[src/rtl/pop_btn_pkg.sv]
`default_nettype none
// ============================================================================
// Module      : pop_btn_pkg
// Description : Shared constants and state encoding for the POP front-panel
//               button conditioner.
// Revision    : 1.0 - initial release
// ============================================================================
package pop_btn_pkg;

    localparam int BTN_PI2_PLUS       = 0;
    localparam int BTN_PI2_MINUS      = 1;
    localparam int BTN_FREEP_PLUS     = 2;
    localparam int BTN_FREEP_MINUS    = 3;
    localparam int BTN_LOAD_DEFAULTS  = 4;

    localparam int NUM_BTN_DEFAULT         = 5;
    localparam int CNT_WIDTH_DEFAULT       = 21;
    localparam int DEBOUNCE_CYCLES_DEFAULT = 25000;
    localparam int REPEAT_DELAY_DEFAULT    = 1250000;
    localparam int REPEAT_PERIOD_DEFAULT   = 250000;
    localparam logic [NUM_BTN_DEFAULT-1:0] REPEAT_MASK_DEFAULT = 5'b01111;

    typedef enum logic [1:0] {
        ST_IDLE    = 2'd0,
        ST_HOLD    = 2'd1,
        ST_RPT     = 2'd2,
        ST_LATCHED = 2'd3
    } rpt_state_t;

endpackage
`default_nettype wire

[src/rtl/pop_btn_channel.sv]
`default_nettype none
// ============================================================================
// Module      : pop_btn_channel
// Description : One button: 2-FF synchroniser, debounce and auto-repeat FSM
//               sharing a single saturating timer.
// Revision    : 1.0 - initial release
// ============================================================================
module pop_btn_channel
    import pop_btn_pkg::*;
#(
    parameter logic ACTIVE_LOW      = 1'b1,
    parameter int   CNT_WIDTH       = CNT_WIDTH_DEFAULT,
    parameter int   DEBOUNCE_CYCLES = DEBOUNCE_CYCLES_DEFAULT,
    parameter int   REPEAT_DELAY    = REPEAT_DELAY_DEFAULT,
    parameter int   REPEAT_PERIOD   = REPEAT_PERIOD_DEFAULT,
    parameter logic REPEAT_EN       = 1'b1
) (
    input  logic clk,
    input  logic rst,
    input  logic i_btn_raw,
    input  logic i_inhibit,
    output logic o_pulse,
    output logic o_level
);

    localparam logic [CNT_WIDTH-1:0] c_dbnc_last  = CNT_WIDTH'(DEBOUNCE_CYCLES - 1);
    localparam logic [CNT_WIDTH-1:0] c_delay_last = CNT_WIDTH'(REPEAT_DELAY - 1);
    localparam logic [CNT_WIDTH-1:0] c_per_last   = CNT_WIDTH'(REPEAT_PERIOD - 1);

    logic                 r_sync1;
    logic                 r_sync2;
    logic                 r_level;
    logic                 r_pulse;
    logic                 r_dbnc;
    logic [CNT_WIDTH-1:0] r_timer;
    rpt_state_t           r_state;

    logic                 w_s;
    logic                 w_differ;
    logic                 w_settled;
    logic [CNT_WIDTH-1:0] w_dbnc_cnt;

    function automatic logic [CNT_WIDTH-1:0] sat_inc(input logic [CNT_WIDTH-1:0] v);
        return (v == {CNT_WIDTH{1'b1}}) ? v : v + 1'b1;
    endfunction

    assign w_s        = r_sync2 ^ ACTIVE_LOW;
    assign w_differ   = (w_s != r_level);
    // r_dbnc marks the timer as holding a debounce count rather than repeat time
    assign w_settled  = ~w_differ & ~r_dbnc;
    assign w_dbnc_cnt = r_dbnc ? r_timer : '0;

    always_ff @(posedge clk) begin
        if (rst) begin
            r_sync1 <= ACTIVE_LOW;
            r_sync2 <= ACTIVE_LOW;
            r_level <= 1'b0;
            r_pulse <= 1'b0;
            r_dbnc  <= 1'b0;
            r_timer <= '0;
            r_state <= ST_IDLE;
        end else begin
            r_sync1 <= i_btn_raw;
            r_sync2 <= r_sync1;
            r_pulse <= 1'b0;

            if (w_differ) begin
                if (w_dbnc_cnt >= c_dbnc_last) begin
                    r_level <= w_s;
                    r_timer <= '0;
                    r_dbnc  <= 1'b0;
                end else begin
                    r_timer <= sat_inc(w_dbnc_cnt);
                    r_dbnc  <= 1'b1;
                end
            end else if (r_dbnc) begin
                r_timer <= '0;
                r_dbnc  <= 1'b0;
            end

            // Repeat pulses only fire while debounce is idle, so a release in
            // progress swallows any repeat that falls due during it.
            case (r_state)
                ST_IDLE: begin
                    if (r_level) begin
                        r_pulse <= ~i_inhibit;
                        r_state <= REPEAT_EN ? ST_HOLD : ST_LATCHED;
                    end
                end
                ST_HOLD: begin
                    if (!r_level) begin
                        r_state <= ST_IDLE;
                    end else if (w_settled) begin
                        if (r_timer >= c_delay_last) begin
                            r_pulse <= ~i_inhibit;
                            r_timer <= '0;
                            r_state <= ST_RPT;
                        end else begin
                            r_timer <= sat_inc(r_timer);
                        end
                    end
                end
                ST_RPT: begin
                    if (!r_level) begin
                        r_state <= ST_IDLE;
                    end else if (w_settled) begin
                        if (r_timer >= c_per_last) begin
                            r_pulse <= ~i_inhibit;
                            r_timer <= '0;
                        end else begin
                            r_timer <= sat_inc(r_timer);
                        end
                    end
                end
                ST_LATCHED: begin
                    if (!r_level) begin
                        r_state <= ST_IDLE;
                    end
                end
                default: r_state <= ST_IDLE;
            endcase
        end
    end

    assign o_pulse = r_pulse;
    assign o_level = r_level;

endmodule
`default_nettype wire

[src/rtl/pop_button_conditioner.sv]
`default_nettype none
// ============================================================================
// Module      : pop_button_conditioner
// Description : Front-panel button conditioner for the POP timing sequencer:
//               per-channel debounce/auto-repeat plus plus/minus pair masking.
// Revision    : 1.0 - initial release
// ============================================================================
module pop_button_conditioner
    import pop_btn_pkg::*;
#(
    parameter int   NUM_BTN         = NUM_BTN_DEFAULT,
    parameter logic ACTIVE_LOW      = 1'b1,
    parameter int   CNT_WIDTH       = CNT_WIDTH_DEFAULT,
    parameter int   DEBOUNCE_CYCLES = DEBOUNCE_CYCLES_DEFAULT,
    parameter int   REPEAT_DELAY    = REPEAT_DELAY_DEFAULT,
    parameter int   REPEAT_PERIOD   = REPEAT_PERIOD_DEFAULT,
    parameter logic [NUM_BTN-1:0] REPEAT_MASK = NUM_BTN'(REPEAT_MASK_DEFAULT)
) (
    input  logic               clk_2M5,
    input  logic               reset,
    input  logic [NUM_BTN-1:0] btn_raw,
    output logic [NUM_BTN-1:0] btn_pulse,
    output logic [NUM_BTN-1:0] btn_level,
    output logic               any_pressed
);

    logic [NUM_BTN-1:0] w_level;
    logic [NUM_BTN-1:0] w_pulse;
    logic [NUM_BTN-1:0] w_inhibit;

    for (genvar i = 0; i < NUM_BTN; i++) begin : g_chan
        // Adjust buttons come in plus/minus pairs (0/1, 2/3); a pressed partner
        // blocks this channel's pulses so opposing steps never cancel mid-run.
        if ((i < BTN_LOAD_DEFAULTS) && ((i ^ 1) < NUM_BTN)) begin : g_paired
            assign w_inhibit[i] = w_level[i ^ 1];
        end else begin : g_unpaired
            assign w_inhibit[i] = 1'b0;
        end

        pop_btn_channel #(
            .ACTIVE_LOW      (ACTIVE_LOW),
            .CNT_WIDTH       (CNT_WIDTH),
            .DEBOUNCE_CYCLES (DEBOUNCE_CYCLES),
            .REPEAT_DELAY    (REPEAT_DELAY),
            .REPEAT_PERIOD   (REPEAT_PERIOD),
            .REPEAT_EN       (REPEAT_MASK[i])
        ) u_chan (
            .clk       (clk_2M5),
            .rst       (reset),
            .i_btn_raw (btn_raw[i]),
            .i_inhibit (w_inhibit[i]),
            .o_pulse   (w_pulse[i]),
            .o_level   (w_level[i])
        );
    end

    assign btn_pulse   = w_pulse;
    assign btn_level   = w_level;
    assign any_pressed = |w_level;

endmodule
`default_nettype wire

[config.mk]
export PLATFORM = ihp-sg13g2
export DESIGN_NAME = pop_button_conditioner
export DESIGN_NICKNAME = d
export VERILOG_FILES = /design/src/rtl/pop_btn_pkg.sv /design/src/rtl/pop_btn_channel.sv /design/src/rtl/pop_button_conditioner.sv
export SDC_FILE = /design/constraint.sdc
export NUM_CORES = 1
export LEC_CHECK = 0
export CAP_MARGIN = 20
export CELL_PAD_IN_SITES_DETAIL_PLACEMENT = 0
export CELL_PAD_IN_SITES_GLOBAL_PLACEMENT = 2
export CORE_ASPECT_RATIO = 1.1
export CORE_MARGIN = 17
export CORE_UTILIZATION = 35
export DETAILED_ROUTE_END_ITERATION = 7
export DONT_BUFFER_PORTS = 1
export GPL_TIMING_DRIVEN = 0
export PLACE_DENSITY = 0.77
export REMOVE_ABC_BUFFERS = 1
export SYNTH_ARGS = -nofsm -noshare
export SYNTH_HDL_FRONTEND = slang
export SYNTH_HIERARCHICAL = 1
export SYNTH_SLANG_ARGS = --single-unit
[constraint.sdc]
create_clock -name clk_2M5 -period 1.85 [get_ports clk_2M5]
set_input_delay 0.0925 -clock clk_2M5 [delete_from_list [all_inputs] [get_ports clk_2M5]]
set_output_delay 0.0925 -clock clk_2M5 [all_outputs]
set_load 0.01 [all_outputs]
[ihp-sg13g2_excerpts/config.mk]
# Some lines of ihp-sg13g2/config.mk
# The design's config.mk overrides what is set with ?=.
export DONT_USE_CELLS += \
sg13g2_lgcp_1 \
sg13g2_sighold \
sg13g2_slgcp_1 \
sg13g2_dfrbp_2
export MIN_ROUTING_LAYER    ?= Metal2
export MAX_ROUTING_LAYER    ?= Metal5
[ihp-sg13g2_excerpts/tech.lef]
# Some lines of ihp-sg13g2/lef/sg13g2_tech.lef
LAYER Metal1
  TYPE ROUTING ;
  DIRECTION HORIZONTAL ;
  PITCH 0.42 ;
  WIDTH 0.16 ;
END Metal1
LAYER Metal2
  TYPE ROUTING ;
  DIRECTION VERTICAL ;
  PITCH 0.48 ;
  WIDTH 0.20 ;
END Metal2
LAYER Metal3
  TYPE ROUTING ;
  DIRECTION HORIZONTAL ;
  PITCH 0.42 ;
  WIDTH 0.20 ;
END Metal3
LAYER Metal4
  TYPE ROUTING ;
  DIRECTION VERTICAL ;
  PITCH 0.48 ;
  WIDTH 0.20 ;
END Metal4
LAYER Metal5
  TYPE ROUTING ;
  DIRECTION HORIZONTAL ;
  PITCH 0.42 ;
  WIDTH 0.20 ;
END Metal5
# Some lines of ihp-sg13g2/lef/sg13g2_stdcell.lef
SITE CoreSite
  CLASS CORE ;
  SIZE 0.48 BY 3.78 ;
END CoreSite
[ihp-sg13g2_excerpts/setRC.tcl]
# Some lines of ihp-sg13g2/setRC.tcl
# kohm/um and pF/um, for estimates until the routed wires are extracted.
set_layer_rc -layer Metal2 -resistance 2.53519E-03 -capacitance 1.69121E-04
set_layer_rc -layer Metal3 -resistance 1.54329E-03 -capacitance 1.82832E-04
set_layer_rc -layer Metal4 -resistance 6.31424E-04 -capacitance 1.66454E-04
set_layer_rc -layer Metal5 -resistance 6.84051E-04 -capacitance 8.57431E-05
set_wire_rc -signal -resistance 2.07259E-03 -capacitance 1.73072E-04
set_wire_rc -clock -resistance 2.48603E-03 -capacitance 1.44812E-04
[ihp-sg13g2_excerpts/cells.lib]
/* Parts of the Liberty data used for synthesis and timing (excerpt, values as in the source).
   Cells: for some kinds of gate, the type with the most instances after synthesis of run 1. It also
   covers part of the worst setup path after layout of run 1. Some of that path's arcs have their
   delay table, in full. The other tables are samples, cut to their first index points. Other cells,
   attributes and tables are omitted. */
/* ihp-sg13g2/lib/sg13g2_stdcell_typ_1p20V_25C.lib */
library (sg13g2_stdcell_typ_1p20V_25C) {
  delay_model : table_lookup;
  capacitive_load_unit (1,pf);
  leakage_power_unit : "1pW";
  time_unit : "1ns";
  voltage_unit : "1V";
  input_threshold_pct_fall : 50;
  input_threshold_pct_rise : 50;
  nom_temperature : 25;
  nom_voltage : 1.2;
  output_threshold_pct_fall : 50;
  output_threshold_pct_rise : 50;
  slew_lower_threshold_pct_fall : 20;
  slew_lower_threshold_pct_rise : 20;
  slew_upper_threshold_pct_fall : 80;
  slew_upper_threshold_pct_rise : 80;
  operating_conditions (sg13g2_stdcell_typ_1p20V_25C) {
    process : 1;
    temperature : 25;
    voltage : 1.2;
  }
  power_lut_template (POWER_7x7ds1) {
    variable_1 : input_transition_time;
    variable_2 : total_output_net_capacitance;
  }
  lu_table_template (TIMING_DELAY_7x7ds1) {
    variable_1 : input_net_transition;
    variable_2 : total_output_net_capacitance;
  }
  power_lut_template (passive_POWER_7x1ds1) {
    variable_1 : input_transition_time;
  }
  cell (sg13g2_a21oi_1) {
    area : 9.072;
    cell_leakage_power : 114.477;
    pin (Y) {
      direction : "output";
      function : "!((A1*A2)+B1)";
    }
    pin (A1) {
      direction : "input";
      capacitance : 0.00301392;
    }
    pin (A2) {
      direction : "input";
      capacitance : 0.00304949;
    }
    pin (B1) {
      direction : "input";
      capacitance : 0.00287829;
    }
  }
  cell (sg13g2_dfrbpq_1) {
    area : 48.9888;
    cell_leakage_power : 510.516;
    pin (Q) {
      direction : "output";
      function : "IQ";
      timing () {
        related_pin : "CLK";
        timing_sense : non_unate;
        timing_type : rising_edge;
        cell_rise (TIMING_DELAY_7x7ds1) {
          index_1 ("0.0186, 0.0966, 0.174, 0.3294, 0.6408, 1.263, 2.5074");
          index_2 ("0.001, 0.0234, 0.039, 0.0648, 0.108, 0.18, 0.3");
          values ( \
            "0.156312, 0.221556, 0.264872, 0.336742, 0.456284, 0.655461, 0.98727", \
            "0.193883, 0.259702, 0.303134, 0.374646, 0.494267, 0.693571, 1.02603", \
            "0.219552, 0.28525, 0.328671, 0.400172, 0.519756, 0.718981, 1.05283", \
            "0.258003, 0.323679, 0.367198, 0.438686, 0.558207, 0.75734, 1.0894", \
            "0.313349, 0.378983, 0.422406, 0.494019, 0.613563, 0.812697, 1.14462", \
            "0.389671, 0.455303, 0.498808, 0.570266, 0.689911, 0.889149, 1.22102", \
            "0.492522, 0.55849, 0.601935, 0.673454, 0.793027, 0.992345, 1.32417" \
          );
        }
      }
    }
    pin (CLK) {
      direction : "input";
      capacitance : 0.00276968;
      internal_power () {
        rise_power (passive_POWER_7x1ds1) {
          index_1 ("0.0186, 0.0966, 0.174");
          values ( \
            "0.0110468, 0.0106605, 0.0106869" \
          );
        }
      }
    }
    pin (D) {
      direction : "input";
      capacitance : 0.00141962;
    }
    pin (RESET_B) {
      direction : "input";
      capacitance : 0.00508666;
    }
    ff (IQ,IQN) {
      clear : "RESET_B'";
      clocked_on : "CLK";
      next_state : "D";
    }
  }
  cell (sg13g2_nand2_1) {
    area : 7.2576;
    cell_leakage_power : 81.2456;
    pin (Y) {
      direction : "output";
      function : "!(A*B)";
      internal_power () {
        related_pin : "B";
        rise_power (POWER_7x7ds1) {
          index_1 ("0.0186, 0.0966");
          index_2 ("0.001, 0.0234");
          values ( \
            "0.00191815, 0.00206323", \
            "0.00176814, 0.00192937" \
          );
        }
      }
    }
    pin (A) {
      direction : "input";
      capacitance : 0.00288593;
    }
    pin (B) {
      direction : "input";
      capacitance : 0.00297812;
    }
  }
  cell (sg13g2_nand3_1) {
    area : 9.072;
    pin (Y) {
      direction : "output";
      function : "!(A*B*C)";
      timing () {
        related_pin : "A";
        timing_sense : negative_unate;
        timing_type : combinational;
        cell_fall (TIMING_DELAY_7x7ds1) {
          index_1 ("0.0186, 0.0966, 0.174, 0.3294, 0.6408, 1.263, 2.5074");
          index_2 ("0.001, 0.0234, 0.039, 0.0648, 0.108, 0.18, 0.3");
          values ( \
            "0.0439296, 0.180243, 0.273306, 0.426913, 0.684112, 1.11264, 1.82685", \
            "0.0694206, 0.217081, 0.310674, 0.464647, 0.722055, 1.15111, 1.86538", \
            "0.0856332, 0.252329, 0.347774, 0.502035, 0.759518, 1.18809, 1.90242", \
            "0.108146, 0.311207, 0.416124, 0.575859, 0.834069, 1.2623, 1.97746", \
            "0.140848, 0.401689, 0.527262, 0.708536, 0.98259, 1.41476, 2.12781", \
            "0.187646, 0.531913, 0.692326, 0.915855, 1.23504, 1.70455, 2.43509", \
            "0.254861, 0.712685, 0.926169, 1.21319, 1.61689, 2.17871, 2.99382" \
          );
        }
      }
    }
    pin (A) {
      direction : "input";
      capacitance : 0.00287977;
    }
    pin (B) {
      direction : "input";
      capacitance : 0.00300949;
    }
    pin (C) {
      direction : "input";
      capacitance : 0.00297917;
    }
  }
  cell (sg13g2_nor2_1) {
    area : 7.2576;
    cell_leakage_power : 82.9235;
    pin (Y) {
      direction : "output";
      function : "!(A+B)";
    }
    pin (A) {
      direction : "input";
      capacitance : 0.00304068;
    }
    pin (B) {
      direction : "input";
      capacitance : 0.00291906;
    }
  }
}
**Word level (Yosys, flattened, before mapping)**

Cells that the tools add are included.

- Flip-flop bits (word level): 140

- Magnitude comparators: 15
- Bitwise logic cells: 24
- Reductions and logical operators: 26
- $add $sub $neg: 10
- Equality and inequality tests: 50
- Multiplexer cells: 140

Operators with widths:

| kind | count |
|---|---|
| 21-bit two-way mux | 60 |
| 21-bit by 1-bit adder with 21-bit output, second input constant | 10 |
| 21-bit equality test, second input constant | 10 |
| 21-bit case mux with 2 select lines | 5 |
| 21-bit by 15-bit greater-or-equal comparator with 1-bit output, second input constant | 5 |
| 21-bit by 18-bit greater-or-equal comparator with 1-bit output, second input constant | 5 |
| 21-bit greater-or-equal comparator, second input constant | 5 |
| 2-bit two-way mux | 25 |
| 1-bit two-way mux | 40 |
| 3-bit inequality test, second input constant | 10 |
| 2-bit case mux with 3 select lines | 5 |
| 2-bit equality test, second input constant | 10 |
| 4-bit AND reduction | 5 |
| 2-bit OR reduction | 10 |
| 1-bit NOT | 19 |
| 1-bit case mux with 3 select lines | 5 |
| 2-bit by 1-bit equality test with 1-bit output, second input constant | 5 |
| 2-bit logical NOT | 5 |
| 2-bit by 1-bit inequality test with 1-bit output, second input constant | 5 |
| 2-bit inequality test, second input constant | 5 |
| 2-bit AND reduction | 5 |
| 1-bit bitwise AND | 5 |
| 1-bit inequality test | 5 |
| 5-bit OR reduction | 1 |

**Logic depth before layout (Yosys ltp)**

Gate-level depths: netlist of run 1.

- Depth after elaboration: 8
- Gate-level depth with buffers: 9
- Depth with buffers taken out: 6

**Hierarchy**

The synthesis of run 1 kept the hierarchy.

Modules (own cells, without submodules):

| module | cells an instance | instances | area each (um^2) |
|---|---|---|---|
| pop_btn_channel at g_chan[0].u_chan ... | 237 | 4 | 3369.3 |
| pop_btn_channel at g_chan[4].u_chan | 258 | 1 | 3650.3 |
| pop_button_conditioner | 3 | 1 | 43.5 |

**Least setup slack after synthesis of run 1**

No wires, ideal clock.

- Kind: register to register
- From: reg g_chan[0].u_chan.r_timer[0]
- To: reg g_chan[0].u_chan.r_timer[19]
- Setup slack: 0.302 ns
- Arrival time: 1.413 ns
- Library setup time: 0.135 ns
- Stages on the path, launching flop included: 8
- Cell sequence: dfrbpq_1 > and4_1 > buf_4 > nand4_1 > nor4_2 > and4_1 > a21oi_2 > nor4_2

- Cells in the longest elaborated chain, start to end: 8
- Elaborated cells between the ends (all ways): 19
- Those cells by class: add/sub (2); order compare (3); eq/ne (2); mux (12)

Ends and longest elaborated chain:

| item | line | source |
|---|---|---|
| start, declared | pop_btn_channel.sv:35 | `logic [CNT_WIDTH-1:0] r_timer;` |
| start signal, assigned | pop_btn_channel.sv:73 | `r_timer <= sat_inc(w_dbnc_cnt);` |
| start signal, assigned | pop_btn_channel.sv:99 | `r_timer <= sat_inc(r_timer);` |
| start signal, assigned | pop_btn_channel.sv:111 | `r_timer <= sat_inc(r_timer);` |
| 21-bit two-way mux | pop_btn_channel.sv:51 | `assign w_dbnc_cnt = r_dbnc ? r_timer : '0;` |
| 21-bit by 1-bit adder with 21-bit output / 21-bit equality test (equally long branches) | pop_btn_channel.sv:44 | `return (v == {CNT_WIDTH{1'b1}}) ? v : v + 1'b1;` |
| 21-bit two-way mux | pop_btn_channel.sv:44 |  |
| 21-bit two-way mux | pop_btn_channel.sv:68 | `if (w_dbnc_cnt >= c_dbnc_last) begin` |
| 21-bit two-way mux | pop_btn_channel.sv:67 | `if (w_differ) begin` |
| 21-bit two-way mux, on equally long branches | pop_btn_channel.sv:106, pop_btn_channel.sv:93 |  |
| 21-bit two-way mux, on equally long branches | pop_btn_channel.sv:104, pop_btn_channel.sv:91 |  |
| 21-bit case mux with 2 select lines (*) | pop_btn_channel.sv:83 | `case (r_state)` |

Mark *: on every way between the ends. The rest lies on a longest branch, timed or not.
A chain may end at the register's enable or synchronous reset.

**Final worst setup path of run 1**

- From: reg g_chan[1].u_chan.r_timer[0]
- To: reg g_chan[1].u_chan.r_timer[7]

- Cells in the longest elaborated chain, start to end: 8
- Elaborated cells between the ends (all ways): 19
- Those cells by class: add/sub (2); order compare (3); eq/ne (2); mux (12)

Ends and longest elaborated chain:

| item | line |
|---|---|
| start, declared | pop_btn_channel.sv:35 |
| start signal, assigned | pop_btn_channel.sv:73 |
| start signal, assigned | pop_btn_channel.sv:99 |
| start signal, assigned | pop_btn_channel.sv:111 |
| 21-bit two-way mux | pop_btn_channel.sv:51 |
| 21-bit by 1-bit adder with 21-bit output / 21-bit equality test (equally long branches) | pop_btn_channel.sv:44 |
| 21-bit two-way mux | pop_btn_channel.sv:44 |
| 21-bit two-way mux | pop_btn_channel.sv:68 |
| 21-bit two-way mux | pop_btn_channel.sv:67 |
| 21-bit two-way mux, on equally long branches | pop_btn_channel.sv:106, pop_btn_channel.sv:93 |
| 21-bit two-way mux, on equally long branches | pop_btn_channel.sv:104, pop_btn_channel.sv:91 |
| 21-bit case mux with 2 select lines (*) | pop_btn_channel.sv:83 |

Marks and branches as above.

**Use of the excerpt's cells after synthesis of run 1**

Cells by type:

| library cell | count | total area (um^2) |
|---|---|---|
| nand2_1 | 169 | 1226.5 |
| dfrbpq_1 | 140 | 6858.4 |
| a21oi_1 | 96 | 870.9 |
| nand3_1 | 75 | 680.4 |
| nor2_1 | 73 | 529.8 |
| other types (33) | 656 | 7004.9 |
| all cells | 1209 | 17171.0 |

**Slew, load and delay along the final worst setup path of run 1**

Extracted parasitics: loads include the wires, and delays are computed at the effective capacitance, not at the whole load.

- Kind: register to register
- Clock arrival at the launching flip-flop: 0.3715 ns

Arcs:

| library cell | pins | edge in and out | input wire delay (ns) | slew at the input (ns) | fanout | output load (pF) | arc delay (ns) |
|---|---|---|---|---|---|---|---|
| dfrbpq_1 | CLK -> Q | rise -> rise | 0.0000 | 0.0251 | 8 | 0.0365 | 0.2608 |
| nand3_1 | A -> Y | rise -> fall | 0.0007 | 0.1532 | 4 | 0.0178 | 0.2024 |
| a221oi_1 | B1 -> Y | fall -> rise | 0.0003 | 0.1814 | 1 | 0.0099 | 0.2266 |
| nor4_2 | A -> Y | rise -> fall | 0.0002 | 0.1853 | 2 | 0.0148 | 0.1110 |
| a221oi_1 | B2 -> Y | fall -> rise | 0.0003 | 0.0727 | 2 | 0.0106 | 0.2136 |
| buf_2 | A -> X | rise -> rise | 0.0001 | 0.1946 | 1 | 0.0110 | 0.1383 |
| a21o_1 | B1 -> X | rise -> rise | 0.0002 | 0.0403 | 1 | 0.0040 | 0.0712 |
| a21oi_1 | A1 -> Y | rise -> fall | 0.0000 | 0.0316 | 1 | 0.0027 | 0.0516 |
| dlygate4sd3_1 | A -> X | fall -> fall | 0.0000 | 0.0387 | 1 | 0.0018 | 0.3730 |

- Arrival time: 2.0218 ns
- Required time: 2.1052 ns
- Setup slack: 0.0834 ns

==> results of run 1 <==
## registers in the layout, indices dropped and copies added, names as in the netlist
register	flops
g_chan.u_chan/r_state	10
g_chan.u_chan/r_timer	105
g_chan.u_chan/o_pulse	5
g_chan.u_chan/r_dbnc	5
g_chan.u_chan/o_level	5
g_chan.u_chan/r_sync1	5
g_chan.u_chan/r_sync2	5
## power by group through the flow
stage                     Sequential [mW]  Combinational [mW]  Clock, mW
after floorplan                      4.15              0.0893          0
after global placement               4.15               0.117          0
after detailed placement             4.15               0.125          0
after CTS                            4.12               0.140       3.80
after global routing                 4.12               0.215       3.96
final                                4.12               0.189       3.73
## layout by cell type, fill, tap and decap left out, types with 42 or more instances in the layout
cell      instances
nand2_1         169
tiehi           140
dfrbpq_1        137
a21oi_1          96
inv_1            78
nand3_1          75
nor2_1           73
a21o_1           66
nand2b_1         63
buf_1            56
nand4_1          53
o21ai_1          52
nor3_1           42
## how the worst max path moves through the flow
stage                           startpoint                           end  slack [ps]  cells past startpoint
6_report       g_chan[1].u_chan/r_timer[0]   g_chan[1].u_chan/r_timer[7]          80                      8
3_5_place_dp   g_chan[3].u_chan/r_timer[0]  g_chan[3].u_chan/r_timer[10]        -120                      8
2_1_floorplan  g_chan[0].u_chan/r_timer[0]  g_chan[0].u_chan/r_timer[14]         240                      6
5_1_grt        g_chan[2].u_chan/r_timer[0]   g_chan[2].u_chan/r_timer[3]         -20                      8
3_3_place_gp   g_chan[1].u_chan/r_timer[0]  g_chan[1].u_chan/r_timer[14]        -430                      6
4_1_cts        g_chan[1].u_chan/r_timer[4]  g_chan[1].u_chan/r_timer[10]           7                      9
## worst max-delay path, cell delays in order, from the launching register on
cell	delay (ps)
dfrbpq_1	260
nand3_1	200
a221oi_1	230
nor4_2	110
a221oi_1	210
buf_2	140
a21o_1	70
a21oi_1	50
dlygate4sd3_1	370
## logic make-up (layout without fill, tap and decap cells)
| logic type | Yosys count | after routing |
|---|---|---|
| and+or+nand+nor | 657 | 657 |
| AOI/OAI and AO/OA | 268 | 268 |
| DFF | 140 | 140 |
| buffers and inverters | 124 | 229 |
| xor gates and xnor gates | 12 | 12 |
| other | 6 | 141 |
| muxes | 2 | 2 |
## cell type report
cell class | count | area [µm²] | share of cell area [%]
clock buffers | 49 | 1500 | 7.44
clock inverters | 12 | 65.3 | 0.323
flip-flops and latches | 140 | 6860 | 34.0
inverters | 66 | 359 | 1.78
tie cells | 141 | 1020 | 5.06
multi-input cells | 939 | 9350 | 46.3
repair buffers | 102 | 1050 | 5.17
## metal layers
layer / part of all wire [%] / GRT usage [%]
Metal5: 0.091 / 0
Metal4: 2.7 / 0
Metal3: 41 / 10.1
Metal2: 56 / 18.9
## timing repair
| item | 4_1_cts | 5_1_grt |
|---|---|---|
| setup endpoints to repair | 37 | 55 |
| endpoints found under the hold margin | 83 | 66 |
| pin swaps | 8 | 13 |
| setup buffers | 11 | 23 |
| resized for setup | 4 | 19 |
| hold buffers | 15 | 10 |
==> flow_summary.toml, run 1 <==
[status]
status = "complete, but fails checks"
violations = "hold timing, fanout limit"

[critical_path]
critPathMaxFanout = 8
r2r_cells = 8
rr_endpoint = "g_chan[1].u_chan/r_timer[7]"
crit_path_end_kind = "flip-flop"
cp-start-kind = "flip-flop"
path_class = "flip-flop to flip-flop"
reg2reg_slack_ps = 80
cp_data_required_time_ps = 2110
reg2reg_from = "g_chan[1].u_chan/r_timer[0]"
crit_arrival_ps = 2020

[pwr]
p_per_area_nw_per_um2 = 398
p_sw_mw = 1.29
internal_power_mw = 6.74
power.share.combinational_pct = 2.3
p_leak_nw = 1790
clkPwrFrac_pct = 46.4
irDropWorstVdd_mv = 15.5
power_frac_seq_pct = 51.2
fin_total_pwr_mw = 8.04
power.share.switching_pct = 16.1

[placement]
pre_cts_slack_ps = -121
place.gp.congestion = 0.454
dp_cells = 1329
place_area_um2 = 17800
io_buffers = 0
dp_hpwl_mm = 23.8

[sta]
post-route-min-period_ps = 1770
timing.final.hold_violations = 11
drv_fanout = 3
setup_viol = 0
period_share_pct = 95.5
holdWs_ps = -85.7
max_freq_mhz = 566
worst_pin_slew_ps = 698
worst_slack_ps = 83.4
slew_viol_final = 0
setup_tns_ps = 0
finClkSkew_ps = 12.1
relSlewSlack_pct = 72.2

[floorplan]
fp.dieH_um = 266
core.rowCount = 60
start_util_pct = 35.9
core-area_um2 = 47800
ios = 18
die_x_um = 245
taps = 0
die_area_um2 = 65300

[clock_network]
cts_tree = "done"
cts_buffer_depth = 3
clockRootBuffer = "buf_8"
clock_latency_ps = 370
clk_pin_slew_ps = 30
clock_sink_count = 140
htreeDepth = 5
numCtsBuffers = 49

[grt]
grt_pass1_vias = 8699
grt_pass1_wl_mm = 55.1
grt_antenna_before_repair = 0
track_usage_pct = 6.96
grt_max_degree = 123
overflow = 0

[logic_synthesis]
synth_xor_area_share_pct = 1.01
synthMuxAreaShare_pct = 0.211
syn_area_um2 = 17200
synth_cell_types = 38
synth_comb_area_leader = "simple AND/OR/NAND/NOR gates"
ys_warn_count = 8
synth_ff_type = "dfrbpq_1"
avgSynthCellArea_um2 = 14.2
netlist_top_cells_area = "dfrbpq_1 (40%), nand2_1 (7.1%), a21oi_1 (5.1%)"
synth_cells = 1209
synthTopCellsByCount = "nand2_1 (169), dfrbpq_1 (140), a21oi_1 (96)"
ys_seq_area_share_pct = 39.9
yosysMostFrequentCell = "nand2_1"
synth_compound_area_share_pct = 17.0
yosys.area.top_type = "dfrbpq_1"
yosys.area_share.simple_pct = 35.7
synth_top_area_share_pct = 39.9
ys_seq_elements = 140

[drt]
wl_metal2_mm = 20.2
post-route-drc-count = 0
wl_mm = 36.2
num_vias = 9090
ant_nets = 0
avgRoutedWirePerCell_um = 25.0
metal3WireLength_mm = 14.9
dr.pass1.iters = 5
wl_metal4_um = 992
via_per_inst = 6.27
drtIter0Drc = 457

[finish]
area_delta_synth_final_pct = 17.7
final_area_um2 = 20200
nets = 1446
fill_cells = 3071
final_cells = 1449
post-route-util_pct = 42.3
layout-drive-gt1-share_pct = 8.35
n_antenna_cell = 0

[hold_path]
min_to = "g_chan[3].u_chan/r_timer[17]"
whs_path_depth = 3
hp-class = "input pin to flip-flop"
min_from = "reset"

[job]
maxCapViolations = 0
No activity file was read; power rests on OpenSTA's default activity.
==> run 2, diff against run 1 <==
--- a/config.mk
+++ b/config.mk
@@ -5,6 +5,7 @@
 export SDC_FILE = /design/constraint.sdc
 export NUM_CORES = 1
 export LEC_CHECK = 0
+export ABC_AREA = 1
 export CAP_MARGIN = 20
 export CELL_PAD_IN_SITES_DETAIL_PLACEMENT = 0
 export CELL_PAD_IN_SITES_GLOBAL_PLACEMENT = 2
@@ -14,7 +15,7 @@
 export DETAILED_ROUTE_END_ITERATION = 7
 export DONT_BUFFER_PORTS = 1
 export GPL_TIMING_DRIVEN = 0
-export PLACE_DENSITY = 0.77
+export PLACE_DENSITY = 0.8
 export REMOVE_ABC_BUFFERS = 1
 export SYNTH_ARGS = -nofsm -noshare
 export SYNTH_HDL_FRONTEND = slang
==> run 2 against run 1 <==
  * The run still ends with hold timing, fanout limit unresolved
  * Area after synthesis shrank 2.4%
  * Maximum frequency grew 1.7%
  * Sequential power is essentially flat
  * Sequential share of layout area up 0.12 points
  * Clock-buffer cell count is the same
  * Clock power about the same
  * Via count fell by 6.1%
  * Largest power group unchanged
  * Combinational power is 16% lower
  * Non-clock buffer count fell by 12
==> flow_summary.toml, run 2 <==
[status]
status = "complete, but fails checks"
violations = "hold timing, fanout limit"

[job]
maxCapViolations = 0

[floorplan]
die_x_um = 243
die_area_um2 = 63900
core.rowCount = 60
core-area_um2 = 47200
taps = 0
ios = 18
start_util_pct = 35.5
fp.dieH_um = 264

[finish]
area_delta_synth_final_pct = 20.2
top_regs = "g_chan.u_chan/r_timer (105), g_chan.u_chan/r_state (10)"
n_antenna_cell = 0
fill_cells = 3063
top_register = "g_chan.u_chan/r_timer"
layout-drive-gt1-share_pct = 8.45
layout_commonest_cell = "nand2_1"
layout_common_cells = "nand2_1 (344), inv_1 (166), a21oi_1 (147)"
final_area_um2 = 20100
largest_reg_flops = 105
post-route-util_pct = 42.6
nets = 1583

[placement]
pre_cts_slack_ps = -537
dp_hpwl_mm = 21.7
place_area_um2 = 17700
io_buffers = 0
place.gp.congestion = 0.452

[critical_path]
cp-start-kind = "flip-flop"
path_class = "flip-flop to flip-flop"
crit_arrival_ps = 1970
crit_path_end_kind = "flip-flop"
cp_data_required_time_ps = 2090
critPathMaxFanout = 8

[logic_synthesis]
avgSynthCellArea_um2 = 12.6
syn_area_um2 = 16800
netlist_top_cells_area = "dfrbpq_1 (41%), nand2_1 (15%), a21oi_1 (8.0%)"
synth_cells = 1329
yosysMostFrequentCell = "nand2_1"
synth_ff_type = "dfrbpq_1"
ys_seq_area_share_pct = 40.9
ys_warn_count = 8
yosys.area.top_type = "dfrbpq_1"
synth_top_area_share_pct = 40.9
synth_cell_types = 29
synthTopCellsByCount = "nand2_1 (354), inv_1 (154), a21oi_1 (147)"
ys_seq_elements = 140

[drt]
via_per_inst = 5.38
ant_nets = 0
wl_mm = 31.7
avgRoutedWirePerCell_um = 20.0
dr.pass1.iters = 4
drtIter0Drc = 355
num_vias = 8534
post-route-drc-count = 0
wl_metal4_um = 460
metal3WireLength_mm = 13.8
wl_metal2_mm = 17.4

[grt]
grt_pass1_wl_mm = 50.9
overflow = 0
grt_max_degree = 118
track_usage_pct = 6.57
grt_antenna_before_repair = 0
grt_pass1_vias = 8491

[sta]
finClkSkew_ps = 7.10
post-route-min-period_ps = 1740
worst_slack_ps = 114
setup_tns_ps = 0
max_freq_mhz = 576
relSlewSlack_pct = 86.6
rsz0062_at_grt = "true"
setup_viol = 0
timing.final.hold_violations = 79
holdWs_ps = -46.7
slew_viol_final = 0
period_share_pct = 93.9
drv_fanout = 2
worst_pin_slew_ps = 335

[clock_network]
cts_tree = "done"
htreeDepth = 5
cts_buffer_depth = 3
clockRootBuffer = "buf_8"
clk_pin_slew_ps = 30
clock_latency_ps = 370
numCtsBuffers = 49
clock_sink_count = 140

[pwr]
power_frac_seq_pct = 51.3
p_sw_mw = 1.28
p_per_area_nw_per_um2 = 398
p_leak_nw = 1760
power.share.switching_pct = 16.0
power.share.combinational_pct = 2.0
internal_power_mw = 6.73
clkPwrFrac_pct = 46.7
irDropWorstVdd_mv = 8.27

[hold_path]
hp-class = "input pin to flip-flop"
-- run 2: power groups by stage --
stage	clock network [mW]	registers [mW]	logic, mW
floorplan	0	4.14	0.0775
global placement	0	4.15	0.100
detailed placement	0	4.15	0.110
CTS	3.82	4.11	0.125
global route	3.97	4.11	0.184
finish	3.74	4.11	0.158
-- run 2: area by class of cell --
| cell class | instances | area, µm² | share of cell area [%] |
|---|---|---|---|
| Clock buffer | 49 | 1500 | 7.47 |
| Clock inverter | 12 | 65.3 | 0.324 |
| Inverter | 155 | 849 | 4.21 |
| Multi-Input combinational cell | 999 | 8890 | 44.1 |
| Sequential cell | 140 | 6870 | 34.1 |
| Tie cell | 141 | 1020 | 5.08 |
| Timing Repair Buffer | 90 | 949 | 4.71 |
-- run 2: kinds of logic after synthesis --
kind of cell    count (synthesis)  share of synthesized area (%)
other cells                     6                          0.260
simple gates                  728                           35.6
buf+inv                       184                           6.45
xor+xnor                       54                           4.68
compound gates                217                           12.1
flops                         140                           40.9
-- run 2: through the flow --
stage	total power [mW]	cells
2_1_floorplan	4.22	1435
4_1_cts	8.06	1550
5_1_grt	8.26	1586
3_3_place_gp	4.25	1435
6_report	8.01	1586
3_5_place_dp	4.26	1462
-- run 2: worst max-delay path, cell delays in order (launching register included) --
cell      delay (ps)
dfrbpq_1         220
nand3_1          160
nor3_2           160
buf_2            140
nand3_1          110
nor2_1            80
nand3_1          140
nor2_1            90
nand3_1          140
buf_2            170
o21ai_1           60
a21oi_1           80
a21oi_1           70
-- run 2: worst paths after layout --
path	startpoint	end	slack, ps	cells after the start
hold reg to reg	g_chan[3].u_chan/r_sync1	g_chan[3].u_chan/r_sync2	260	1
setup reg to reg	g_chan[4].u_chan/r_timer[1]	g_chan[4].u_chan/r_timer[8]	110	12
setup / recovery	g_chan[4].u_chan/r_timer[1]	g_chan[4].u_chan/r_timer[8]	110	12
hold / removal	reset	g_chan[2].u_chan/r_timer[17]	-50	2
-- run 2: per-layer routing --
layer	track usage, %	part of all wire, %	vias to the layer above
Metal1	-	-	4749
Metal2	16.1	55	3706
Metal3	10.7	44	77
Metal4	0	1.4	2
Metal5	0	0.0063	-
-- run 2: what timing repair did --
item | in CTS | in global routing
endpoints found under the hold margin | 121 | 100
setup buffers | 7 | 35
pin swaps | 6 | 19
hold buffers | 21 | 2
gates cloned | 0 | 0
setup endpoints to repair | 49 | 85
gates resized for setup | 9 | 32
